## src/rtl/mips_multicycle_ctrl.sv

```systemverilog
// Main control FSM for the multi-cycle MIPS core: sequences fetch, decode, execute,
// memory and writeback over the shared datapath and counts retired instructions.
module mips_multicycle_ctrl #(
  parameter int unsigned RETIRE_CNT_WIDTH = 32
) (
  input  logic                        clk,
  input  logic                        rst_n,
  input  logic [5:0]                  opcode,
  input  logic [5:0]                  funct,
  input  logic                        alu_zero,
  input  logic                        mem_ready,
  output logic                        pc_en,
  output logic [1:0]                  pc_src,
  output logic                        i_or_d,
  output logic                        mem_read,
  output logic                        mem_write,
  output logic                        ir_write,
  output logic                        reg_dst,
  output logic                        mem_to_reg,
  output logic                        reg_write,
  output logic                        alu_src_a,
  output logic [1:0]                  alu_src_b,
  output logic [1:0]                  alu_op,
  output logic                        illegal_instr,
  output logic [3:0]                  state,
  output logic [RETIRE_CNT_WIDTH-1:0] retire_cnt
);

  localparam logic [5:0] OpR    = 6'b000000;
  localparam logic [5:0] OpLw   = 6'b100011;
  localparam logic [5:0] OpSw   = 6'b101011;
  localparam logic [5:0] OpBeq  = 6'b000100;
  localparam logic [5:0] OpBne  = 6'b000101;
  localparam logic [5:0] OpAddi = 6'b001000;
  localparam logic [5:0] OpJ    = 6'b000010;

  typedef enum logic [3:0] {
    StFetch    = 4'd0,
    StDecode   = 4'd1,
    StMemAddr  = 4'd2,
    StMemRead  = 4'd3,
    StMemWb    = 4'd4,
    StMemWrite = 4'd5,
    StExecute  = 4'd6,
    StAluWb    = 4'd7,
    StBranch   = 4'd8,
    StAddiEx   = 4'd9,
    StAddiWb   = 4'd10,
    StJump     = 4'd11
  } state_e;

  state_e                      state_q, state_d;
  logic                        illegal_q, illegal_d;
  logic [RETIRE_CNT_WIDTH-1:0] retire_cnt_q, retire_cnt_d;
  logic                        retire;

  // Raw enables before reset gating.
  logic pc_en_c, mem_read_c, mem_write_c, ir_write_c, reg_write_c;

  // funct is decoded by the ALU control, not here.
  logic unused_funct;
  assign unused_funct = ^funct;

  always_comb begin
    state_d     = StFetch;
    illegal_d   = 1'b0;
    retire      = 1'b0;
    pc_en_c     = 1'b0;
    pc_src      = 2'b00;
    i_or_d      = 1'b0;
    mem_read_c  = 1'b0;
    mem_write_c = 1'b0;
    ir_write_c  = 1'b0;
    reg_dst     = 1'b0;
    mem_to_reg  = 1'b0;
    reg_write_c = 1'b0;
    alu_src_a   = 1'b0;
    alu_src_b   = 2'b00;
    alu_op      = 2'b00;

    case (state_q)
      StFetch: begin
        mem_read_c = 1'b1;
        alu_src_b  = 2'b01;
        ir_write_c = mem_ready;
        pc_en_c    = mem_ready;
        state_d    = mem_ready ? StDecode : StFetch;
      end
      StDecode: begin
        alu_src_b = 2'b11;
        case (opcode)
          OpLw, OpSw:   state_d = StMemAddr;
          OpR:          state_d = StExecute;
          OpBeq, OpBne: state_d = StBranch;
          OpAddi:       state_d = StAddiEx;
          OpJ:          state_d = StJump;
          default: begin
            state_d   = StFetch;
            illegal_d = 1'b1;
          end
        endcase
      end
      StMemAddr: begin
        alu_src_a = 1'b1;
        alu_src_b = 2'b10;
        state_d   = (opcode == OpSw) ? StMemWrite : StMemRead;
      end
      StMemRead: begin
        mem_read_c = 1'b1;
        i_or_d     = 1'b1;
        state_d    = mem_ready ? StMemWb : StMemRead;
      end
      StMemWb: begin
        reg_write_c = 1'b1;
        mem_to_reg  = 1'b1;
        retire      = 1'b1;
      end
      StMemWrite: begin
        mem_write_c = 1'b1;
        i_or_d      = 1'b1;
        retire      = mem_ready;
        state_d     = mem_ready ? StFetch : StMemWrite;
      end
      StExecute: begin
        alu_src_a = 1'b1;
        alu_op    = 2'b10;
        state_d   = StAluWb;
      end
      StAluWb: begin
        reg_write_c = 1'b1;
        reg_dst     = 1'b1;
        retire      = 1'b1;
      end
      StBranch: begin
        alu_src_a = 1'b1;
        alu_op    = 2'b01;
        pc_src    = 2'b01;
        pc_en_c   = (opcode == OpBeq) ? alu_zero : (opcode == OpBne) ? ~alu_zero : 1'b0;
        retire    = 1'b1;
      end
      StAddiEx: begin
        alu_src_a = 1'b1;
        alu_src_b = 2'b10;
        state_d   = StAddiWb;
      end
      StAddiWb: begin
        reg_write_c = 1'b1;
        retire      = 1'b1;
      end
      StJump: begin
        pc_src  = 2'b10;
        pc_en_c = 1'b1;
        retire  = 1'b1;
      end
      default: state_d = StFetch;
    endcase
  end

  assign retire_cnt_d = retire ? retire_cnt_q + RETIRE_CNT_WIDTH'(1) : retire_cnt_q;

  always_ff @(posedge clk or negedge rst_n) begin
    if (!rst_n) begin
      state_q      <= StFetch;
      illegal_q    <= 1'b0;
      retire_cnt_q <= '0;
    end else begin
      state_q      <= state_d;
      illegal_q    <= illegal_d;
      retire_cnt_q <= retire_cnt_d;
    end
  end

  // Enables drop combinationally with reset so nothing partial commits.
  assign pc_en     = rst_n & pc_en_c;
  assign mem_read  = rst_n & mem_read_c;
  assign mem_write = rst_n & mem_write_c;
  assign ir_write  = rst_n & ir_write_c;
  assign reg_write = rst_n & reg_write_c;

  assign illegal_instr = illegal_q;
  assign state         = state_q;
  assign retire_cnt    = retire_cnt_q;

endmodule

```

## config.mk

```make
export PLATFORM = ihp-sg13g2
export DESIGN_NAME = mips_multicycle_ctrl
export DESIGN_NICKNAME = d
export VERILOG_FILES = /design/src/rtl/mips_multicycle_ctrl.sv
export SDC_FILE = /design/constraint.sdc
export NUM_CORES = 1
export LEC_CHECK = 0
export ABC_AREA = 1
export BUFFER_PORTS_ARGS = -buffer_cell sg13g2_buf_1
export CAP_MARGIN = 0
export CELL_PAD_IN_SITES_DETAIL_PLACEMENT = 1
export CELL_PAD_IN_SITES_GLOBAL_PLACEMENT = 1
export CORE_MARGIN = 22
export CORE_UTILIZATION = 35
export DETAILED_ROUTE_END_ITERATION = 8
export MAX_ROUTING_LAYER = Metal4
export PLACE_DENSITY_LB_ADDON = 0.1
export SYNTH_ARGS = -nofsm -noshare
export SYNTH_HDL_FRONTEND = slang
export SYNTH_SLANG_ARGS = --single-unit
```

## constraint.sdc

```tcl
create_clock -name clk -period 4.28 [get_ports clk]
set_input_delay 0.642 -clock clk [delete_from_list [all_inputs] [get_ports clk]]
set_output_delay 0.642 -clock clk [all_outputs]
set_load 0.01 [all_outputs]
```

==> results by group, run 1 <==
Outcome
  – Outcome: complete, no violations

Clock network
  – Clock latency on the worst-skew pair: roughly 0.22 ns
  – Clock transition at path regs: 0.04 ns
  – Clk sinks: 37
  – Clock root cell: buf_4
  – Hold-fix buffer count after cts: 0
  – Setup bufs post-CTS: 0
  – CTS resizes: 0
  – CTS tree: built
  – CTS max path bufs: 2
  – H-tree depth: 3
  – Num CTS Buffers: 9

Setup path
  – Worst-path cell chain: buf_1 -> nand3_1 -> nand3_1 -> buf_1 -> nand4_1 -> nor3_2 -> nand4_1 -> nor3_2 -> nand3_1 -> nand2_1
  – Reg-to-reg endpoint: retire_cnt[28]
  – CP Class: in2reg
  – WP data required: 4.38 ns
  – Crit-path max FO: 8
  – Worst Reg-to-Reg Cells: 11
  – CP peak stage delay: 0.28 ns
  – Critical Path End Type: flip-flop
  – Crit path max-delay cell type: nand4_1
  – Worst reg2reg setup slack: 2.26 ns
  – Crit path buffers/inverters: 2
  – Reg2Reg Launch Point: state[0]
  – CP Launch Type: input pin
  – Delay-heaviest family, CP: simple AND/OR/NAND/NOR gates
  – CP arrival: 2.25 ns
  – Most used cell, CP: nand3_1

Finish
  – Fillers: 752
  – Most frequent cells in the layout: 67 x buf_1, 41 x nor2_1, 41 x inv_1
  – Ant diodes: 0
  – Synthesis-to-finish area growth: 16.7%
  – Final std cells w/o fill: 321
  – Share of layout cells above drive strength 1: 0.0685
  – Commonest non-fill, non-tap cell in the layout: buf_1
  – Nets@finish: 336

Placed design
  – Port Buf Inserts: ~60
  – Placed Cells: 309
  – HPWL Detailed: 6230 um
  – Placer congestion estimate: ~0.66

Die
  – Initial Util: 0.362
  – DIE WIDTH: approximately 150 um
  – Die Ht: between 100 and 150 um
  – I/O pin count: 68
  – N_taps: 0
  – Die ar.: 0.0212 mm2
  – FP Rows: 26
  – Core Footprint: between 0.009 and 0.01 mm2

Detailed routing
  – Vias per std cell: between 5 and 6
  – Avg WL per Cell: 23.3 um
  – DR top layer: Metal3
  – Antenna Nets Post-Route: 0
  – First-pass DRT Iterations: 4
  – DRC viols: 0
  – Metal4 wire len: 0 um
  – Routed wire length: between 7000 and 8000 um
  – Total vias in the final route: 1707
  – Wire length on Metal2: 4180 um
  – Initial DRC Count: slightly above 80
  – Routed wl Metal3: 3300 um

STA
  – Fin crit period: 2.15 ns
  – Slew headroom: 0.890
  – Final worst-path cycle share: 0.502
  – Final Skew: ~0.004 ns
  – Final setup fails: 0
  – Measured slew at the worst slew-check pin: between 0.2 and 0.3 ns
  – Max-fanout violation count: 0
  – RSZ-0062 raised after global routing: false
  – Final hold violation count: 0
  – TNS Setup: 0 ns
  – Fmax achieved: approximately 470 MHz
  – Final slew viol count: 0

Power
  – Max IR drop VDD: between 1 and 1.5 mV
  – Pleak: 341 nW
  – PwrDens: 215 mW/mm2

Logic synthesis
  – Mapped Cells: 244
  – #FFs+latches synth: 37
  – Unique cell type count in the Yosys netlist: 22
  – YS warnings: 1
  – Sequential area share after synthesis: 0.503
  – Yosys top cell area share: 0.503
  – Synth area leader: dfrbpq_1
  – Syn Nets: 260
  – Syn_area_per_cell: 14.8 um2
  – Mapped Area: roughly 0.0036 mm2
  – Most area-consuming cells after synthesis: dfrbpq_1 50%, nor2_1 8.3%, nand2_1 7.0%

GRT
  – Aggregate global-route resource usage: 0.0720
  – Antenna violations before repair: 0
  – Largest net degree at the start of global routing: 9
  – GRT Residual Overflow: 0
  – Vias in the first global route: between 1500 and 2000
  – First-pass GRT wire length: between 10000 and 15000 um

Hold path
  – Hold path endpoint: retire_cnt[31]
  – Launch point of the worst hold path: retire_cnt[31]
  – HP Class: reg2reg
  – Hold path cells: 1

Job
  – # Max-Cap Violations: 0
stage by stage:
stage | area [um2] | setup WS, ns | hold WS, ns | total power [mW] | util
detailed placement | 4060 | 1.86 | 0.270 | 0.759 | 0.408
finish | 4210 | 2.13 | 0.280 | 0.902 | 0.423
global route | 4210 | 1.93 | 0.304 | 0.961 | 0.423
floorplan | 3600 | 2.42 | 0.281 | 0.679 | -
CTS | 4210 | 2.09 | 0.282 | 0.920 | 0.423
global placement | 4060 | 1.90 | 0.267 | 0.756 | 0.408
cells in the mapped netlist (all sizes together):
library cell,instances
nor2,42
xnor2,14
inv,42
o21ai,7
nand3,13
nor4,5
nand2,39
a21oi,11
nor3,9
buf,2
nand4,8
nor2b,5
and2,1
nand3b,1
xor2,7
a21o,1
dfrbpq,37
final cells by class:
type | instances | area, um2 | area share
clock buffers | 9 | 131 | 0.0311
inverters | 42 | 236 | 0.0561
multi-input cells | 163 | 1520 | 0.362
repair buffers | 67 | 486 | 0.116
clock inverters | 3 | 16.3 | 0.00388
flip-flops and latches | 37 | 1810 | 0.431
flip-flops by register name (all words and copies together), names as in the netlist:
signal and flops:
retire_cnt 32, state 4, illegal_instr 1
logic make-up after synthesis:
group                  after synthesis  share of synthesized area
flip-flops                          37                      0.503
AO/OA/AOI/OAI                       19                     0.0488
AND/OR/NAND/NOR                    123                      0.290
XOR/XNOR                            21                     0.0846
buffers and inverters               44                     0.0740
worst max path at each step:
stage	to	slack, ns	depth (start not counted)	startpoint
2_1_floorplan	retire_cnt[10]	2.42	12	mem_ready
3_3_place_gp	retire_cnt[28]	1.90	11	mem_ready
3_5_place_dp	retire_cnt[28]	1.86	11	mem_ready
4_1_cts	retire_cnt[28]	2.09	10	mem_ready
5_1_grt	retire_cnt[28]	1.93	10	mem_ready
6_report	retire_cnt[28]	2.13	10	mem_ready
per-layer routing:
metal / GRT usage / vias to the layer above
Metal4: 0 / 0
Metal2: 0.134 / 754
Metal3: 0.0793 / 0
Metal5: - / -
Metal1: - / 953
power breakdown:
part | switching, mW | internal (mW)
sequential | 0.0302 | 0.527
clock | 0.0785 | 0.0791
combinational | 0.116 | 0.0712
(Power assumes the default switching activity.)
==> inputs of run 2 (changes only) <==
clock period = 2.2 ns   (was 4.28 ns; I/O delays follow)
==> run 2 against run 1 <==
  * Clock power is 97% higher
  * Non-clock buffer count is 1 higher
  * Critical path depth is 1 higher
  * Clock skew is 0.0034 ns higher
  * Via count is 1.2% higher
  * Clock-buffer cell count stayed put
==> results by group, run 2 (synthesized netlist as in run 1, its figures left out) <==
STA
  – TNS Setup: 0 ns (unchanged)
  – Measured slew at the worst slew-check pin: 0.251 ns (-0.0252 ns)
  – RSZ-0062 raised after global routing: false
  – Max-fanout violation count: 0 (unchanged)
  – Fmax achieved: 545 MHz
  – Final Skew: 0.00734 ns (+0.00336 ns)
  – Final worst-path cycle share: 0.834
  – Fin crit period: 1.84 ns
  – Slew headroom: 0.900 (+0.0101)
  – Final Worst Setup Slack: 0.364 ns (-1.77 ns)
  – Final slew viol count: 0 (unchanged)
  – Final hold violation count: 0 (unchanged)
  – Final setup fails: 0 (unchanged)

Job
  – # Max-Cap Violations: 0 (unchanged)

GRT
  – Aggregate global-route resource usage: 0.0715 (-0.000525)
  – GRT Residual Overflow: 0 (unchanged)
  – Vias in the first global route: 1927 (-0.21%)
  – First-pass GRT wire length: 12100 um (-1.1%)
  – Antenna violations before repair: 0 (unchanged)
  – Largest net degree at the start of global routing: 9 (unchanged)

Clock network
  – CTS max path bufs: 2 (unchanged)
  – CTS resizes: 0 (unchanged)
  – Num CTS Buffers: 9 (unchanged)
  – Clk sinks: 37 (unchanged)
  – CTS tree: built
  – Setup bufs post-CTS: 0 (unchanged)
  – H-tree depth: 3 (unchanged)
  – Clock transition at path regs: 0.05 ns (about the same)
  – Clock latency on the worst-skew pair: 0.23 ns (about the same)
  – Hold-fix buffer count after cts: 0 (unchanged)
  – Clock root cell: buf_4

Setup path
  – Worst Reg-to-Reg Cells: 11 (unchanged)
  – WP depth: 11 (+1)
  – Delay-heaviest family, CP: simple AND/OR/NAND/NOR gates
  – Critical Path End Type: flip-flop
  – Crit path buffers/inverters: 1 (-1)
  – Crit-path max FO: 6 (-2)
  – Worst-path cell chain: inv_2 -> nor3_1 -> nand2_1 -> nor2_1 -> nand4_1 -> nor3_2 -> nand4_1 -> nor3_2 -> nand2_2 -> nand2_1 -> nand2_1
  – CP Class: reg2reg
  – CP Launch Type: flip-flop
  – CP peak stage delay: 0.25 ns (-0.03 ns)
  – Most used cell, CP: nand2_1
  – Crit path max-delay cell type: nor3_2
  – CP arrival: 1.95 ns (-0.30 ns)
  – WP data required: 2.31 ns (-2.07 ns)

Detailed routing
  – Avg WL per Cell: 23.1 um (-0.66%)
  – Initial DRC Count: 72 (-11%)
  – DRC viols: 0 (unchanged)
  – Antenna Nets Post-Route: 0 (unchanged)
  – Total vias in the final route: 1728 (+1.2%)
  – First-pass DRT Iterations: 4 (unchanged)
  – Vias per std cell: 5.37 (+0.92%)
  – Routed wire length: 7450 um (-0.35%)

Die
  – Die Ht: 145 um (unchanged)
  – Die ar.: 0.0212 mm2 (unchanged)
  – FP Rows: 26 (unchanged)
  – Core Footprint: 0.00995 mm2 (unchanged)
  – DIE WIDTH: 145 um (unchanged)
  – I/O pin count: 68 (unchanged)
  – Initial Util: 0.362 (unchanged)
  – N_taps: 0 (unchanged)

Finish
  – Ant diodes: 0 (unchanged)
  – Most frequent cells in the layout: 68 x buf_1, 41 x nor2_1, 41 x inv_1
  – Nets@finish: 337 (+0.30%)
  – Synthesis-to-finish area growth: 16.9%
  – Max reg flops: 32 (unchanged)
  – Commonest non-fill, non-tap cell in the layout: buf_1
  – Share of layout cells above drive strength 1: 0.0683 (-0.000213)

Outcome
  – Outcome: complete, no violations

Placed design
  – Placer congestion estimate: 0.666 (+0.15%)
  – HPWL Detailed: 6220 um (-0.16%)
  – Worst slack at placement: 0.312 ns (-1.55 ns)
  – Port Buf Inserts: 61 (unchanged)

Power
  – Max IR drop VDD: 3.77 mV (+200%)
  – Power Total: 1.77 mW (+96%)
  – Pleak: 339 nW (-0.66%)
  – PwrDens: 420 mW/mm2 (+96%)

Hold path
  – HP Class: reg2reg
  – Hold path cells: 1 (unchanged)
run 2: cell count changes in the layout (fill, tap and decap cells not counted):
cell,change
buf_1,+1
run 2: path summary, 6_finish.rpt:
| kind | slack, ns | to | startpoint |
|---|---|---|---|
| worst min register to register | 0.28 | retire_cnt[31] | retire_cnt[31] |
| worst min-delay path | 0.28 | retire_cnt[31] | retire_cnt[31] |
| min in group asynchronous | 0.30 | state[0] | rst_n |
| worst max register to register | 0.36 | retire_cnt[28] | retire_cnt[2] |
| max in group asynchronous | 1.34 | retire_cnt[13] | rst_n |
| worst max-delay path | 0.36 | retire_cnt[28] | retire_cnt[2] |
run 2: through the flow:
step	cell area, um2	hold WS [ns]	std cells	utilization
after floorplan	3600	0.281	244	-
after global placement	4070	0.267	310	0.408
after detailed placement	4070	0.271	310	0.408
after CTS	4210	0.282	322	0.423
after global routing	4210	0.290	322	0.423
final	4210	0.276	322	0.423
run 2: layout make-up:
type                       count  area, um2
inverter                      42        236
multi-input combinational    163       1520
sequential                    37       1810
clock inverter                 3       16.3
clock buffer                   9        131
fill                         746       5740
timing repair buffer          68        494
run 2: metal layers:
| layer | routed length [um] | part of all wire | track usage | up-vias |
|---|---|---|---|---|
| Metal1 | - | - | - | 959 |
| Metal2 | 4080 | 0.55 | 0.130 | 761 |
| Metal3 | 3360 | 0.45 | 0.0814 | 8 |
| Metal4 | 13 | 0.0017 | 0 | 0 |
| Metal5 | 0 | 0 | - | - |
run 2: power by group:
group          total [mW]  switching, mW  internal [mW]
combinational       0.374          0.236          0.139
clock               0.312          0.158          0.154
sequential           1.08         0.0582           1.03
total                1.77          0.451           1.32
==> inputs of run 3 (changes only) <==
ABC_AREA = 0   (was 1)
clock period = 1.75 ns   (was 2.2 ns; I/O delays follow)
==> run 3 against run 2 <==
  * Synthesized cell count is 18% lower
  * Sequential power rose by 24%
  * Cell count is 13% lower
  * Total power is 25% higher
  * Combinational power increased by 28%
  * Critical endpoint is now alu_src_b[1]
  * Largest cell class unchanged
==> results by group, run 3 <==
Clock network
  – H-tree depth: 3 (unchanged)
  – Clock latency on the worst-skew pair: 0.22 ns (about the same)
  – CTS tree: built
  – Clock transition at path regs: 0.04 ns (about the same)
  – CTS max path bufs: 2 (unchanged)
  – Clk sinks: 37 (unchanged)
  – Setup bufs post-CTS: 0 (unchanged)
  – Num CTS Buffers: 9 (unchanged)
  – Clock root cell: buf_4
  – CTS resizes: 0 (unchanged)
  – Hold-fix buffer count after cts: 0 (unchanged)

Finish
  – Seq. cell area: 0.00181 mm2 (unchanged)
  – Most frequent cells in the layout: 76 x buf_1, 37 x dfrbpq_1, 26 x xnor2_1
  – Synthesis-to-finish area growth: 16.1%
  – Fillers: 726 (-2.7%)
  – Max reg flops: 32 (unchanged)
  – Ant diodes: 0 (unchanged)
  – Post-layout util: 0.421 (-0.00200)
  – Area of the multi-input gates: 0.00165 mm2 (+8.6%)
  – Share of layout cells above drive strength 1: 0.0569 (-0.0114)
  – Commonest non-fill, non-tap cell in the layout: buf_1
  – Nets@finish: 296 (-12%)

Logic synthesis
  – Commonest cells in the netlist: 37 x dfrbpq_1, 26 x xnor2_1, 18 x nand2_1
  – Sequential area share after synthesis: 0.502 (-0.000990)
  – Unique cell type count in the Yosys netlist: 29 (+32%)
  – Yosys top cell area share: 0.502 (-0.000990)
  – Mapped Cells: 199 (-18%)
  – Synth area leader: dfrbpq_1
  – Most numerous cell in the Yosys netlist: dfrbpq_1
  – Syn Nets: 215 (-17%)
  – YS warnings: 1 (unchanged)
  – Most area-consuming cells after synthesis: dfrbpq_1 50%, xnor2_1 10%, nand2_1 3.6%
  – #FFs+latches synth: 37 (unchanged)
  – Main synth FF type: dfrbpq_1
  – Mapped Area: 0.00361 mm2 (+0.20%)
  – Syn_area_per_cell: 18.1 um2 (+23%)

STA
  – Final Skew: 0.00280 ns (-0.00454 ns)
  – Final slew viol count: 0 (unchanged)
  – Fin crit period: 1.54 ns
  – Measured slew at the worst slew-check pin: 0.404 ns (+0.154 ns)
  – Final Worst Setup Slack: 0.206 ns (-0.159 ns)
  – Fmax achieved: 648 MHz
  – Final setup fails: 0 (unchanged)
  – TNS Setup: 0 ns (unchanged)
  – Max-fanout violation count: 0 (unchanged)
  – RSZ-0062 raised after global routing: false
  – Slew headroom: 0.839 (-0.0612)
  – Final hold violation count: 0 (unchanged)
  – Final worst-path cycle share: 0.882

Power
  – Max IR drop VDD: 3.60 mV (-4.7%)
  – Pleak: 347 nW (+2.3%)
  – PwrDens: 526 mW/mm2 (+25%)

Die
  – Initial Util: 0.363 (+0.000729)
  – Core Footprint: 0.00995 mm2 (unchanged)
  – Die ar.: 0.0212 mm2 (+0.14%)
  – Die Ht: 146 um (about the same)
  – FP Rows: 26 (unchanged)
  – DIE WIDTH: 146 um (about the same)
  – I/O pin count: 68 (unchanged)
  – N_taps: 0 (unchanged)

Placed design
  – Worst slack at placement: 0.298 ns (-0.0134 ns)
  – HPWL Detailed: 6040 um (-2.9%)
  – Placer congestion estimate: 0.653 (-1.9%)
  – Port Buf Inserts: 61 (unchanged)

Detailed routing
  – First-pass DRT Iterations: 4 (unchanged)
  – Initial DRC Count: 53 (-26%)
  – Total vias in the final route: 1583 (-8.4%)
  – Metal4 wire len: 17 um (+31%)
  – Vias per std cell: 5.63 (+5.0%)
  – Antenna Nets Post-Route: 0 (unchanged)
  – Routed wire length: 7480 um (+0.32%)
  – DRC viols: 0 (unchanged)
  – Routed wl Metal3: 3280 um (-2.4%)
  – Avg WL per Cell: 26.6 um (+15%)
  – Wire length on Metal2: 4180 um (+2.5%)

GRT
  – Vias in the first global route: 1786 (-7.3%)
  – Aggregate global-route resource usage: 0.0707 (-0.000766)
  – GRT Residual Overflow: 0 (unchanged)
  – Antenna violations before repair: 0 (unchanged)
  – First-pass GRT wire length: 11900 um (-1.4%)
  – Largest net degree at the start of global routing: 9 (unchanged)

Job
  – # Max-Cap Violations: 0 (unchanged)

Setup path
  – Crit path buffers/inverters: 3 (+2)
  – Delay-heaviest family, CP: buffers and inverters
  – Worst-path cell chain: buf_1 -> inv_1 -> nor2_1 -> nand2_1 -> a21oi_1 -> buf_1
  – CP peak stage delay: 0.25 ns (about the same)
  – Most used cell, CP: buf_1
  – Crit path max-delay cell type: dfrbpq_1
  – CP Class: reg2out
  – WP data required: 1.49 ns (-0.82 ns)
  – Critical Path End Type: primary output
  – CP arrival: 1.28 ns (-0.67 ns)
  – CP Launch Type: flip-flop
  – Crit-path max FO: 7 (+1)
  – Worst reg2reg setup slack: 0.32 ns (-0.04 ns)

Outcome
  – Outcome: complete, no violations

Hold path
  – HP Class: reg2reg
==> run 3: power by group <==
part	total [mW]	internal, mW	switching, mW
clock network	0.387	0.193	0.193
logic	0.480	0.187	0.293
registers	1.34	1.27	0.0698
total	2.21	1.65	0.556
==> run 3: stage by stage <==
stage / hold slack (ns) / instance area (um2) / total power, mW / instances
after global routing: 0.290 / 4190 / 2.32 / 281
after detailed placement: 0.275 / 4050 / 1.85 / 269
after floorplan: 0.286 / 3610 / 1.67 / 199
after CTS: 0.287 / 4190 / 2.24 / 281
after global placement: 0.269 / 4050 / 1.84 / 269
final: 0.280 / 4190 / 2.21 / 281
==> run 3: area by class of cell <==
cell class | count | share of cell area
clock buffer | 9 | 0.0312
clock inverter | 3 | 0.00389
inverter | 5 | 0.00649
multi-input combinational | 151 | 0.395
sequential | 37 | 0.432
timing repair buffer | 76 | 0.132
==> run 3: worst register-to-register path: stages (launching register included) <==
cell and delay [ns]:
dfrbpq_1 0.23, buf_1 0.15, nand2b_2 0.07, a22oi_1 0.21, nor4_2 0.34, nand4_1 0.20
xnor2_1 0.12
==> run 3: metal layers <==
metal | up-vias | GRT usage | share of wire
Metal1 | 883 | - | -
Metal2 | 696 | 0.127 | 0.56
Metal3 | 4 | 0.0816 | 0.44
Metal4 | 0 | 0 | 0.0023
Metal5 | - | - | 0
==> run 3: cell families (layout without fill, tap and decap cells) <==
logic type / count (synthesis) / after routing / share of synthesized area
xor+xnor: 35 / 35 / 0.141
flops: 37 / 37 / 0.502
buf+inv: 11 / 93 / 0.0397
simple gates: 98 / 98 / 0.270
compound gates: 18 / 18 / 0.0472
==> run 3: path summary, 6_finish.rpt <==
check | startpoint | endpoint | cells past startpoint
setup / recovery | state[1] | alu_src_b[1] | 6
hold / removal | retire_cnt[31] | retire_cnt[31] | 1
setup reg to reg | state[1] | retire_cnt[25] | 6
hold reg to reg | retire_cnt[31] | retire_cnt[31] | 1
max in group asynchronous | rst_n | retire_cnt[28] | 4
min in group asynchronous | rst_n | illegal_instr | 1
